**src/rtl/mem_arbiter_pkg.sv**
```systemverilog
// Shared types and constants for the two-requester cache-line memory arbiter.
package mem_arbiter_pkg;

    typedef enum logic [1:0] {
        IDLE  = 2'd0,
        BURST = 2'd1,
        DONE  = 2'd2
    } state_t;

    typedef enum logic {
        OWN_I = 1'b0,
        OWN_D = 1'b1
    } owner_t;

    localparam int LINE_WORDS_DEFAULT = 8;
    localparam int ADDR_W_DEFAULT     = 32;

    function automatic logic [1:0] owner_onehot(input owner_t owner);
        return (owner == OWN_D) ? 2'b10 : 2'b01;
    endfunction

endpackage

```
**src/rtl/mem_arbiter_if.sv**
```systemverilog
// Bundle of cache-side and memory-side signals around the arbiter.
interface mem_arbiter_if #(
    parameter int LINE_WORDS = mem_arbiter_pkg::LINE_WORDS_DEFAULT,
    parameter int ADDR_W     = mem_arbiter_pkg::ADDR_W_DEFAULT
);
    localparam int BEAT_W = $clog2(LINE_WORDS);

    logic              i_req;
    logic [ADDR_W-1:0] i_addr;
    logic              d_req;
    logic              d_we;
    logic [ADDR_W-1:0] d_addr;
    logic [31:0]       d_wdata;
    logic [1:0]        gnt;
    logic [BEAT_W-1:0] beat;
    logic [31:0]       rdata;
    logic              rvalid;
    logic              i_done;
    logic              d_done;
    logic              busy;
    logic              mem_req;
    logic              mem_we;
    logic [ADDR_W-1:0] mem_addr;
    logic [31:0]       mem_wdata;
    logic              mem_ack;
    logic [31:0]       mem_rdata;

    // master is the arbiter itself; slave is the caches plus main memory.
    modport master (
        input  i_req, i_addr, d_req, d_we, d_addr, d_wdata, mem_ack, mem_rdata,
        output gnt, beat, rdata, rvalid, i_done, d_done, busy,
               mem_req, mem_we, mem_addr, mem_wdata
    );

    modport slave (
        output i_req, i_addr, d_req, d_we, d_addr, d_wdata, mem_ack, mem_rdata,
        input  gnt, beat, rdata, rvalid, i_done, d_done, busy,
               mem_req, mem_we, mem_addr, mem_wdata
    );

endinterface

```
**src/rtl/mem_arb_rr.sv**
```systemverilog
// Two-way round-robin picker: combinational choice plus the last-grant register.
module mem_arb_rr
    import mem_arbiter_pkg::*;
(
    input  logic   clk,
    input  logic   rst,
    input  logic   i_req,
    input  logic   d_req,
    input  logic   update,
    input  owner_t done_owner,
    output owner_t pick,
    output logic   pick_valid
);

    owner_t last;

    // NOTE: reset is synchronous, so it lives inside the clocked block; state uses <= only.
    always_ff @(posedge clk) begin
        if (rst) begin
            last <= OWN_D;
        end else if (update) begin
            last <= done_owner;
        end
    end

    always_comb begin
        pick_valid = i_req | d_req;
        pick       = OWN_I;
        if (i_req && d_req) begin
            pick = (last == OWN_D) ? OWN_I : OWN_D;
        end else if (d_req) begin
            pick = OWN_D;
        end
    end

endmodule

```
**src/rtl/mem_arbiter.sv**
```systemverilog
// Arbitrates ICache refills and DCache refills/write-backs onto one word-wide
// memory port, moving one full cache line per grant.
module mem_arbiter
    import mem_arbiter_pkg::*;
#(
    parameter int LINE_WORDS = LINE_WORDS_DEFAULT,
    parameter int ADDR_W     = ADDR_W_DEFAULT
) (
    input  logic          clk,
    input  logic          rst,
    mem_arbiter_if.master bus
);

    localparam int                BEAT_W    = $clog2(LINE_WORDS);
    localparam logic [ADDR_W-1:0] OFF_MASK  = ADDR_W'(LINE_WORDS * 4 - 1);
    localparam logic [BEAT_W-1:0] LAST_BEAT = BEAT_W'(LINE_WORDS - 1);

    state_t            state;
    owner_t            owner;
    logic [ADDR_W-1:0] base;
    logic              we;
    logic [BEAT_W-1:0] beat;
    logic [1:0]        gnt;
    logic              busy;
    logic              mem_req;
    logic              i_done;
    logic              d_done;

    owner_t            pick;
    logic              pick_valid;

    mem_arb_rr u_rr (
        .clk        (clk),
        .rst        (rst),
        .i_req      (bus.i_req),
        .d_req      (bus.d_req),
        .update     (state == DONE),
        .done_owner (owner),
        .pick       (pick),
        .pick_valid (pick_valid)
    );

    always_ff @(posedge clk) begin
        if (rst) begin
            state   <= IDLE;
            owner   <= OWN_I;
            base    <= '0;
            we      <= 1'b0;
            beat    <= '0;
            gnt     <= 2'b00;
            busy    <= 1'b0;
            mem_req <= 1'b0;
            i_done  <= 1'b0;
            d_done  <= 1'b0;
        end else begin
            case (state)
                IDLE: begin
                    if (pick_valid) begin
                        state   <= BURST;
                        owner   <= pick;
                        base    <= ((pick == OWN_D) ? bus.d_addr : bus.i_addr) & ~OFF_MASK;
                        we      <= (pick == OWN_D) && bus.d_we;
                        beat    <= '0;
                        gnt     <= owner_onehot(pick);
                        busy    <= 1'b1;
                        mem_req <= 1'b1;
                    end
                end
                BURST: begin
                    if (bus.mem_ack) begin
                        if (beat == LAST_BEAT) begin
                            state   <= DONE;
                            beat    <= '0;
                            gnt     <= 2'b00;
                            mem_req <= 1'b0;
                            i_done  <= (owner == OWN_I);
                            d_done  <= (owner == OWN_D);
                        end else begin
                            beat <= beat + 1'b1;
                        end
                    end
                end
                DONE: begin
                    state  <= IDLE;
                    busy   <= 1'b0;
                    i_done <= 1'b0;
                    d_done <= 1'b0;
                end
                default: begin
                    state <= IDLE;
                end
            endcase
        end
    end

    // The base has its offset bits cleared, so OR-ing the beat in is a concatenation.
    logic in_burst;
    assign in_burst      = (state == BURST);
    assign bus.gnt       = gnt;
    assign bus.beat      = beat;
    assign bus.busy      = busy;
    assign bus.mem_req   = mem_req;
    assign bus.i_done    = i_done;
    assign bus.d_done    = d_done;
    assign bus.mem_we    = in_burst && we;
    assign bus.mem_addr  = in_burst ? (base | ADDR_W'({beat, 2'b00})) : '0;
    assign bus.mem_wdata = (in_burst && we) ? bus.d_wdata : 32'h0;
    assign bus.rvalid    = bus.mem_ack && in_burst && !we;
    assign bus.rdata     = bus.rvalid ? bus.mem_rdata : 32'h0;

endmodule
```
**src/flat_wrapper.sv**
```systemverilog
// flat-port wrapper written by rule: the top's interface ports become plain ports
module mem_arbiter_flat import mem_arbiter_pkg::*;
#(
    parameter int LINE_WORDS = LINE_WORDS_DEFAULT,
    parameter int ADDR_W     = ADDR_W_DEFAULT
)
  (clk, rst, bus_i_req, bus_i_addr, bus_d_req, bus_d_we, bus_d_addr, bus_d_wdata, bus_mem_ack, bus_mem_rdata, bus_gnt, bus_beat, bus_rdata, bus_rvalid, bus_i_done, bus_d_done, bus_busy, bus_mem_req, bus_mem_we, bus_mem_addr, bus_mem_wdata);
  mem_arbiter_if #(.LINE_WORDS(LINE_WORDS), .ADDR_W(ADDR_W)) bus_i ();
  input  logic clk;
  input  logic rst;
  input wire logic [$bits(bus_i.i_req)-1:0] bus_i_req;
  input wire logic [$bits(bus_i.i_addr)-1:0] bus_i_addr;
  input wire logic [$bits(bus_i.d_req)-1:0] bus_d_req;
  input wire logic [$bits(bus_i.d_we)-1:0] bus_d_we;
  input wire logic [$bits(bus_i.d_addr)-1:0] bus_d_addr;
  input wire logic [$bits(bus_i.d_wdata)-1:0] bus_d_wdata;
  input wire logic [$bits(bus_i.mem_ack)-1:0] bus_mem_ack;
  input wire logic [$bits(bus_i.mem_rdata)-1:0] bus_mem_rdata;
  output wire logic [$bits(bus_i.gnt)-1:0] bus_gnt;
  output wire logic [$bits(bus_i.beat)-1:0] bus_beat;
  output wire logic [$bits(bus_i.rdata)-1:0] bus_rdata;
  output wire logic [$bits(bus_i.rvalid)-1:0] bus_rvalid;
  output wire logic [$bits(bus_i.i_done)-1:0] bus_i_done;
  output wire logic [$bits(bus_i.d_done)-1:0] bus_d_done;
  output wire logic [$bits(bus_i.busy)-1:0] bus_busy;
  output wire logic [$bits(bus_i.mem_req)-1:0] bus_mem_req;
  output wire logic [$bits(bus_i.mem_we)-1:0] bus_mem_we;
  output wire logic [$bits(bus_i.mem_addr)-1:0] bus_mem_addr;
  output wire logic [$bits(bus_i.mem_wdata)-1:0] bus_mem_wdata;
  assign bus_i.i_req = bus_i_req;
  assign bus_i.i_addr = bus_i_addr;
  assign bus_i.d_req = bus_d_req;
  assign bus_i.d_we = bus_d_we;
  assign bus_i.d_addr = bus_d_addr;
  assign bus_i.d_wdata = bus_d_wdata;
  assign bus_i.mem_ack = bus_mem_ack;
  assign bus_i.mem_rdata = bus_mem_rdata;
  assign bus_gnt = bus_i.gnt;
  assign bus_beat = bus_i.beat;
  assign bus_rdata = bus_i.rdata;
  assign bus_rvalid = bus_i.rvalid;
  assign bus_i_done = bus_i.i_done;
  assign bus_d_done = bus_i.d_done;
  assign bus_busy = bus_i.busy;
  assign bus_mem_req = bus_i.mem_req;
  assign bus_mem_we = bus_i.mem_we;
  assign bus_mem_addr = bus_i.mem_addr;
  assign bus_mem_wdata = bus_i.mem_wdata;
  mem_arbiter #(.LINE_WORDS(LINE_WORDS), .ADDR_W(ADDR_W)) u_core (.clk(clk), .rst(rst), .bus(bus_i));
endmodule
```
**config.mk**
```make
export PLATFORM = ihp-sg13g2
export DESIGN_NAME = mem_arbiter_flat
export DESIGN_NICKNAME = d
export VERILOG_FILES = /design/src/rtl/mem_arbiter_pkg.sv /design/src/rtl/mem_arbiter_if.sv /design/src/rtl/mem_arb_rr.sv /design/src/rtl/mem_arbiter.sv /design/src/flat_wrapper.sv
export SDC_FILE = /design/constraint.sdc
export NUM_CORES = 1
export LEC_CHECK = 0
export ABC_AREA = 0
export ABC_CLOCK_PERIOD_IN_PS = 1200
export BUFFER_PORTS_ARGS = -buffer_cell sg13g2_buf_4
export CORE_UTILIZATION = 43
export CTS_BUF_LIST = sg13g2_buf_4
export DETAILED_ROUTE_END_ITERATION = 10
export GPL_TIMING_DRIVEN = 1
export PLACE_DENSITY = 0.83
export RECOVER_POWER = 100
export SLEW_MARGIN = 20
export SYNTH_ARGS = -nofsm -noshare
export SYNTH_HDL_FRONTEND = slang
export SYNTH_HIERARCHICAL = 1
export SYNTH_SLANG_ARGS = --single-unit
```
**constraint.sdc**
```tcl
create_clock -name clk -period 1.2 [get_ports clk]
set_input_delay 0.24 -clock clk [delete_from_list [all_inputs] [get_ports clk]]
set_output_delay 0.24 -clock clk [all_outputs]
set_load 0.03 [all_outputs]
```
# [Yosys cells after proc, flatten, opt, wreduce, memory -nomap -nowiden]
# Index checks and enable logic that the tools add are counted.
[word_totals] ff_bits=41 wordCells=68
[classes] n_addsub=1 eq_ne=6 mux=31 bitwise=3 n_reduce_logical=16
[op_table] op="$mux W32" n=4
[op_table] op="$or A32 B5 Y32" n=1
[op_table] op="$mux W2" n=7
[op_table] op="$mux W1" n=10
[op_table] op="$mux W3" n=3
[op_table] op="$reduce_and A3 Y1" n=3
[op_table] op="$pmux W1 S2" n=4
[op_table] op="$pmux W2 S2" n=2
[op_table] op="$pmux W3 S2" n=1
[op_table] op="$reduce_bool A2 Y1" n=3
[op_table] op="$logic_and A1 B1 Y1" n=5
[op_table] op="$ne A2 B2 Y1 const B" n=2
[op_table] op="$reduce_and A2 Y1" n=2
[op_table] op="$reduce_and A4 Y1" n=1
[op_table] op="$add A3 B1 Y3 const B" n=1
[op_table] op="$eq A3 B3 Y1 const B" n=1
[op_table] op="$eq A2 B1 Y1 const B" n=1
[op_table] op="$eq A2 B2 Y1 const B" n=1
[op_table] op="$logic_not A2 Y1" n=1
[op_table] op="$ne A2 B1 Y1 const B" n=1
[op_table] op="$logic_not A1 Y1" n=1
[op_table] op="$not A1 Y1" n=1
[op_table] op="$or A1 B1 Y1" n=1

# [Logic depth before layout (Yosys ltp)]
# Gate-level depths: netlist of the first run.
[logic_depth] ltp_word=5 ltp_mapped=6 mapped_depth_nobuf=5

# [Modules after synthesis]
# Netlist of the first run, hierarchy kept.
[modules_own_cells] mod="mem_arbiter" n_inst=1 cells_each=339 area_per_inst_um2=4942.4 seq_area_each_um2=1959.6
[modules_own_cells] mod="mem_arb_rr" n_inst=1 cells_each=7 area_per_inst_um2=107.0 seq_area_each_um2=49.0

# [Worst setup path before layout of the first run]
# OpenSTA, ideal clock, no wires.
[synth_path] kind="reg-to-output" startpoint="reg u_core.state[0]" endpoint="out bus_mem_wdata[22]" arrival_ps=907 required_time_ps=960 path_slack_ps=53 stages_incl_launch_ff=6 path_cell_list="dfrbpq_1 -> nor2b_1 -> and2_1 -> buf_2 -> buf_2 -> and2_1"
[synth_between] elab_chain_cells=3
[synth_rtl] item="start, declared" line_no="mem_arbiter.sv:18" rtl="state_t state;"
[synth_rtl] item="start signal, assigned" line_no="mem_arbiter.sv:45" rtl="state <= IDLE;"
[synth_rtl] item="start signal, assigned" line_no="mem_arbiter.sv:59" rtl="state <= BURST;"
[synth_rtl] item="start signal, assigned" line_no="mem_arbiter.sv:72" rtl="state <= DONE;"
[synth_rtl] item="$eq A2 B1 Y1" line_no="mem_arbiter.sv:98" rtl="assign in_burst = (state == BURST);"
[synth_rtl] item="$logic_and A1 B1 Y1"
[synth_rtl] item="net bus_mem_we" line_no="flat_wrapper.sv:27" rtl="output wire logic [$bits(bus_i.mem_we)-1:0] bus_mem_we;"
[synth_rtl] item="$mux W32" line_no="mem_arbiter.sv:107" rtl="assign bus.mem_wdata = (in_burst && we) ? bus.d_wdata : 32'h0;"
[synth_rtl] item="end, declared" line_no="flat_wrapper.sv:29" rtl="output wire logic [$bits(bus_i.mem_wdata)-1:0] bus_mem_wdata;"
# The timed path passes the listed nets, and every way through them passes these cells.

# [Worst setup path in the final report of the first run]
[layout_path] startpoint="reg u_core.state[1]" endpoint="out bus_rdata[16]"
[layout_between] elab_chain_cells=4
[layout_rtl] item="$eq A2 B1 Y1" line_no="mem_arbiter.sv:98"
[layout_rtl] item="$logic_and A1 B1 Y1 (2 in a row)" line_no="mem_arbiter.sv:108" rtl="assign bus.rvalid = bus.mem_ack && in_burst && !we;"
[layout_rtl] item="$mux W32" line_no="mem_arbiter.sv:109" rtl="assign bus.rdata = bus.rvalid ? bus.mem_rdata : 32'h0;"
[layout_rtl] item="end, declared" line_no="flat_wrapper.sv:21" rtl="output wire logic [$bits(bus_i.rdata)-1:0] bus_rdata;"
# No other way between the ends.

==> results of run 1 <==
-- flip-flops by register name, summed over array words and instances (netlist names) --
signal,flops
u_core/bus.gnt,2
u_core/bus.i_done,1
u_core/owner,1
u_core/bus.busy,1
u_core/base,27
u_core/bus.beat,3
u_core/bus.d_done,1
u_core/u_rr/last,1
u_core/we,1
u_core/state,2
u_core/bus.mem_req,1
-- synthesized netlist by cell type (all sizes together), types with 2 or more instances --
library cell  number
o21ai              6
or2                3
mux2              29
nand4              4
nor3              56
and2              93
nand2b             5
inv               11
nand2              2
dfrbpq            41
nor2               4
or3                2
nand3              5
a21oi             36
tiehi              2
nor4               2
buf               34
nor2b              4
a21o               2
-- final cells by class --
cell class,instances,area share [%]
timing repair buffer,298,47.81
multi-input combinational,257,26.75
sequential,41,20.05
tie,43,3.109
clock buffer,9,1.302
inverter,11,0.5965
clock inverter,7,0.3796
-- through the flow --
stage / util, % / total power, mW
after floorplan: - / 2.429
final: 87.81 / 3.671
after global routing: 87.81 / 3.810
after CTS: 86.10 / 3.603
after detailed placement: 77.79 / 2.911
after global placement: 77.79 / 2.886
-- power by group through the flow --
stage | sequential, mW | combinational (mW) | clock [mW]
after floorplan | 2.03 | 0.400 | 0
after global placement | 2.02 | 0.864 | 0
after detailed placement | 2.03 | 0.884 | 0
after CTS | 2.01 | 0.967 | 0.631
after global routing | 2.01 | 1.10 | 0.701
final | 2.01 | 1.03 | 0.631
-- repair_timing --
action / 4_1_cts / 5_1_grt
setup endpoints to repair: 91 / 98
resized for setup: 89 / 36
hold buffers: 0 / 0
cloned: 0 / 0
setup buffers: 5 / 9
pin swaps: 62 / 9
-- final timing paths --
check,from,endpoint,slack [ns],cells past startpoint
worst max-delay path,u_core/state[1],bus_rdata[16],-0.14,6
worst min-delay path,bus_d_we,u_core/we,0.21,3
worst max register to register,u_core/state[1],u_core/bus.beat[1],0.01,7
worst min register to register,u_core/base[6],u_core/base[6],0.30,2
-- logic make-up after synthesis --
logic type | after synthesis
compound gates | 45
buf+inv | 45
simple gates | 183
other cells | 3
flops | 41
mux | 29
-- worst max-delay path: stages, from the launching register on --
cell and delay (ns):
dfrbpq_2 0.19, nand2b_2 0.12, nor3_2 0.12, buf_8 0.14, buf_1 0.09, and2_1 0.11, buf_8 0.09
-- per-layer routing --
| metal | track usage (%) | vias up |
|---|---|---|
| Metal5 | 0 | - |
| Metal4 | 0.4997 | 2 |
| Metal3 | 16.90 | 257 |
| Metal2 | 34.82 | 1760 |
| Metal1 | - | 1790 |
==> flow_summary.yaml, run 1 <==
place:
  dp_slack_ns: -0.01349
  place_inst: 637
  hpwlAfterDp_mm: 15.46
  port_buffers: 228
  gp_congestion: 0.5472
  dpl-instance-area_mm2: 0.008892
timing:
  slew_viol_final: 0
  hold_viol_final: 0
  worstMarginPinSlew_ns: 0.2353
  fin_crit_ns: 1.338
  fmax_ghz: 0.7472
  period_share_pct: 111.5
  drv_fanout: 0
  setup_slack_ns: -0.1383
  setup_viol: 91
  fin_tns_setup_ns: -8.328
  holdWs_ns: 0.2080
  rsz0062_at_grt: "yes"
  slew-limit-headroom_pct: 90.61
  clock-skew-final_ns: 0.005788
floorplan:
  start_util_pct: 44.17
  die_w_um: 143.4
  rows: 28
  io_pins: 241
  core_mm2: 0.01143
  fp.dieH_um: 143.4
  taps: 0
  die-area_mm2: 0.02055
global_routing:
  grt_pass1_wl_mm: 27.97
  grt_usage_pct: 12.51
  grt_max_degree: 9
  grt_pass1_vias: 3617
  antenna_found_initial: 0
  grt-ovfl-total: 0
logic_synthesis:
  yosysTopAreaCell: "dfrbpq_1"
  synth_area_per_cell_um2: 14.59
  synth.area.top_cells: "dfrbpq_1 40%, and2_1 17%, mux2_1 10%, nor3_1 9.9%, a21oi_1 6.5%"
  ys_seq_area_share_pct: 39.78
  ys_types: 28
  synth_warnings: 5
  synth_comb_area_leader: "simple AND/OR/NAND/NOR gates"
  synth.ff_latch_count: 41
  synth-simple-area-share_pct: 33.52
  synth-compound-area-share_pct: 8.336
  synth_mux_area_share_pct: 10.42
  synth.top_cell.area_share_pct: 39.78
  netlist_area_mm2: 0.005049
  synth_xor_area_share_pct: 0
  syn_inst: 346
  synth_ff_type: "dfrbpq_1"
status:
  status: "complete, but fails checks"
  violations: "setup timing"
setup_path:
  cp_data_required_time_ns: 0.96
  worst_setup_path_start_kind: "flip-flop"
  cp_max_fo: 7
  critical_path_class: "reg -> out"
  arrival_ns: 1.10
  crit_path_end_kind: "output port"
routing:
  avgViaCountPerCell: 5.719
  routed_wl_mm: 21.58
  wl_per_cell_um: 32.39
  metal2_length_mm: 11.90
  vias: 3809
  metal3_length_mm: 8.153
  top_layer_used: "Metal5"
  wl_metal4_mm: 1.516
  drc: 0
  ant_nets: 0
  drt_iter0_markers: 439
  drtPass1Iterations: 5
clocking:
  cts_tree: "done"
  cts_buffer_depth: 2
  cts_max_level: 3
  cts_sinks: 41
  clkLatencyLatePin_ns: 0.23
  cts_buffers: 9
  cts.clk_slew.worst_paths_ns: 0.04
  clockRootBuffer: "buf_4"
layout:
  fin_nets: 795
  final_area_mm2: 0.01004
  final_common_cell: "buf_4"
  final_cell_mix: "166 x buf_4, 76 x buf_8, 72 x and2_1"
  seq_area_mm2: 0.002012
  multi_input_comb_area_mm2: 0.002685
  fillers: 349
  drive_gt1_share_pct: 43.54
  antennaDiodeCount: 0
  final_cells: 666
  area_growth_pct: 98.78
power:
  clkPwrFrac_pct: 17.2
  combinationalPowerShare_pct: 28.2
  power.density_mw_per_mm2: 365.8
  seq_power_share_pct: 54.7
  p_leak_nw: 233.2
  swShare_pct: 22.48
  power.internal_mw: 2.846
  p_switching_mw: 0.8252
  peakVddDrop_mv: 6.046
min_path:
  hp-class: "in -> reg"
run:
  drv_cap: 0
Power figures use the tool's default switching activity.
==> run 2, diff against run 1 <==
--- a/config.mk
+++ b/config.mk
@@ -8,11 +8,13 @@
 export ABC_AREA = 0
 export ABC_CLOCK_PERIOD_IN_PS = 1200
 export BUFFER_PORTS_ARGS = -buffer_cell sg13g2_buf_4
-export CORE_UTILIZATION = 43
+export CELL_PAD_IN_SITES_DETAIL_PLACEMENT = 1
+export CELL_PAD_IN_SITES_GLOBAL_PLACEMENT = 2
+export CORE_UTILIZATION = 23
 export CTS_BUF_LIST = sg13g2_buf_4
 export DETAILED_ROUTE_END_ITERATION = 10
 export GPL_TIMING_DRIVEN = 1
-export PLACE_DENSITY = 0.83
+export PLACE_DENSITY_LB_ADDON = 0.1
 export RECOVER_POWER = 100
 export SLEW_MARGIN = 20
 export SYNTH_ARGS = -nofsm -noshare
==> run 2 against run 1 <==
  * The flow still finishes with violations (setup timing)
  * Routed wire length shrank 7.1%
  * Combinational power grew 9.7%
  * Non-clock buffer count grew 1
  * Cell count up 0.15%
  * First-iteration DRC count is 76% lower
  * Setup slack improved by 0.0054 ns
  * Clock-buffer cell count stayed put
  * Via count down 14%
  * Largest cell class unchanged
==> flow_summary.yaml, run 2 (same netlist as run 1, synthesis figures left out) <==
setup_path:
  crit_family: "buffers and inverters"
  path_cells: "nand2b_2 > nor3_2 > buf_8 > buf_16 > buf_16 > and2_1 > buf_8"
  arrival_ns: 1.09
  cp_max_fo: 5
  crit_slowest_cell: "dfrbpq_2"
  crit_path_end_kind: "output port"
  critPathMaxStageDelay_ns: 0.20
  cp_data_required_time_ns: 0.96
  worst_setup_path_start_kind: "flip-flop"
  critical_path_class: "reg -> out"
  cp_num_buf_inv: 4
place:
  gp_congestion: 0.5204
  port_buffers: 228
  dp_slack_ns: -0.03266
  hpwlAfterDp_mm: 16.11
  place_inst: 640
  dpl-instance-area_mm2: 0.008943
layout:
  final_cells: 667
  largest_reg_flops: 27
  antennaDiodeCount: 0
  fin_nets: 796
  final_common_cell: "buf_4"
  final_area_mm2: 0.01055
  top_register: "u_core/base"
  area_growth_pct: 109.0
  reg_top3: "u_core/base: 27 flops, u_core/bus.beat: 3 flops"
  final_cell_mix: "135 x buf_4, 110 x buf_8, 76 x and2_1"
  drive_gt1_share_pct: 43.78
routing:
  avgViaCountPerCell: 4.897
  vias: 3266
  wl_per_cell_um: 30.03
  routed_wl_mm: 20.03
  drc: 0
  drtPass1Iterations: 6
  drt_iter0_markers: 106
  ant_nets: 0
floorplan:
  core_mm2: 0.02124
  io_pins: 241
  taps: 0
  rows: 38
  die_w_um: 183.2
  fp.dieH_um: 183.2
  die-area_mm2: 0.03355
  start_util_pct: 23.78
clocking:
  cts_buffer_depth: 2
  cts_buffers: 9
  cts.clk_slew.worst_paths_ns: 0.05
  cts_max_level: 3
  cts-hold-fix-buffers: 0
  clkLatencyLatePin_ns: 0.23
  cts_tree: "done"
  cts_sinks: 41
  clockRootBuffer: "buf_4"
timing:
  rsz0062_at_grt: "yes"
  fmax_ghz: 0.7502
  setup_slack_ns: -0.1329
  hold_viol_final: 0
  drv_fanout: 0
  period_share_pct: 111.1
  worstMarginPinSlew_ns: 0.3194
  slew-limit-headroom_pct: 87.26
  fin_crit_ns: 1.333
  setup_viol: 92
  clock-skew-final_ns: 0.003143
  holdWs_ns: 0.2030
  slew_viol_final: 0
power:
  power.density_mw_per_mm2: 358.7
  p_leak_nw: 746.9
  peakVddDrop_mv: 7.429
min_path:
  hp-class: "in -> reg"
status:
  violations: "setup timing"
  status: "complete, but fails checks"
global_routing:
  grt_pass1_wl_mm: 28.59
  grt_usage_pct: 7.661
  grt-ovfl-total: 0
  antenna_found_initial: 0
  grt_pass1_vias: 3670
  grt_max_degree: 9
run:
  drv_cap: 0
==> run 2: layer usage <==
layer / share of wire [%] / track usage (%) / vias up / wire length, um
Metal5: 0 / 0 / - / 0
Metal4: 0.46 / 0 / 0 / 92
Metal3: 42 / 11.50 / 12 / 8366
Metal2: 58 / 20.08 / 1465 / 11570
Metal1: - / - / 1789 / -
==> run 2: layout make-up <==
class / count / area [um2]
clock buffers: 9 / 130.6
clock inverters: 7 / 38.10
fillers: 1427 / 10680
inverters: 11 / 59.88
multi-input cells: 257 / 2678
flip-flops and latches: 41 / 2012
tie cells: 43 / 312.1
repair buffers: 299 / 5323
==> run 2: worst register-to-register path, stage by stage, from the launching register on <==
cell      delay (ns)
dfrbpq_2        0.20
buf_1           0.07
buf_1           0.13
inv_1           0.08
buf_2           0.15
buf_1           0.16
a21oi_1         0.09
nor3_1          0.11
==> run 2: repair_timing <==
item | 4_1_cts | 5_1_grt
hold endpoints to repair | 0 | 0
gates resized for setup | 127 | 41
endpoints found under the setup margin | 93 | 114
setup buffers | 10 | 2
pin swaps | 63 | 8
==> run 2: power by group <==
group	switching, mW	internal, mW	total [mW]
clock network	0.357	0.294	0.652
registers	0.0347	1.97	2.00
logic	0.444	0.689	1.13
total	0.836	2.95	3.79
==> run 2: final timing paths <==
| path | startpoint | to | slack (ns) | cells past startpoint |
|---|---|---|---|---|
| setup / recovery | u_core/state[1] | bus_rdata[16] | -0.13 | 7 |
| hold / removal | bus_d_we | u_core/we | 0.20 | 3 |
| setup reg to reg | u_core/state[1] | u_core/base[16] | 0.07 | 7 |
| hold reg to reg | u_core/base[6] | u_core/base[6] | 0.29 | 2 |
==> run 2: through the flow <==
step	setup TNS [ns]	util (%)	power, mW
floorplan	0	-	2.429
global placement	0	42.11	2.916
detailed placement	-0.2403	42.11	2.931
CTS	-10.94	48.49	3.773
global route	-17.20	49.70	3.962
finish	-8.848	49.70	3.786
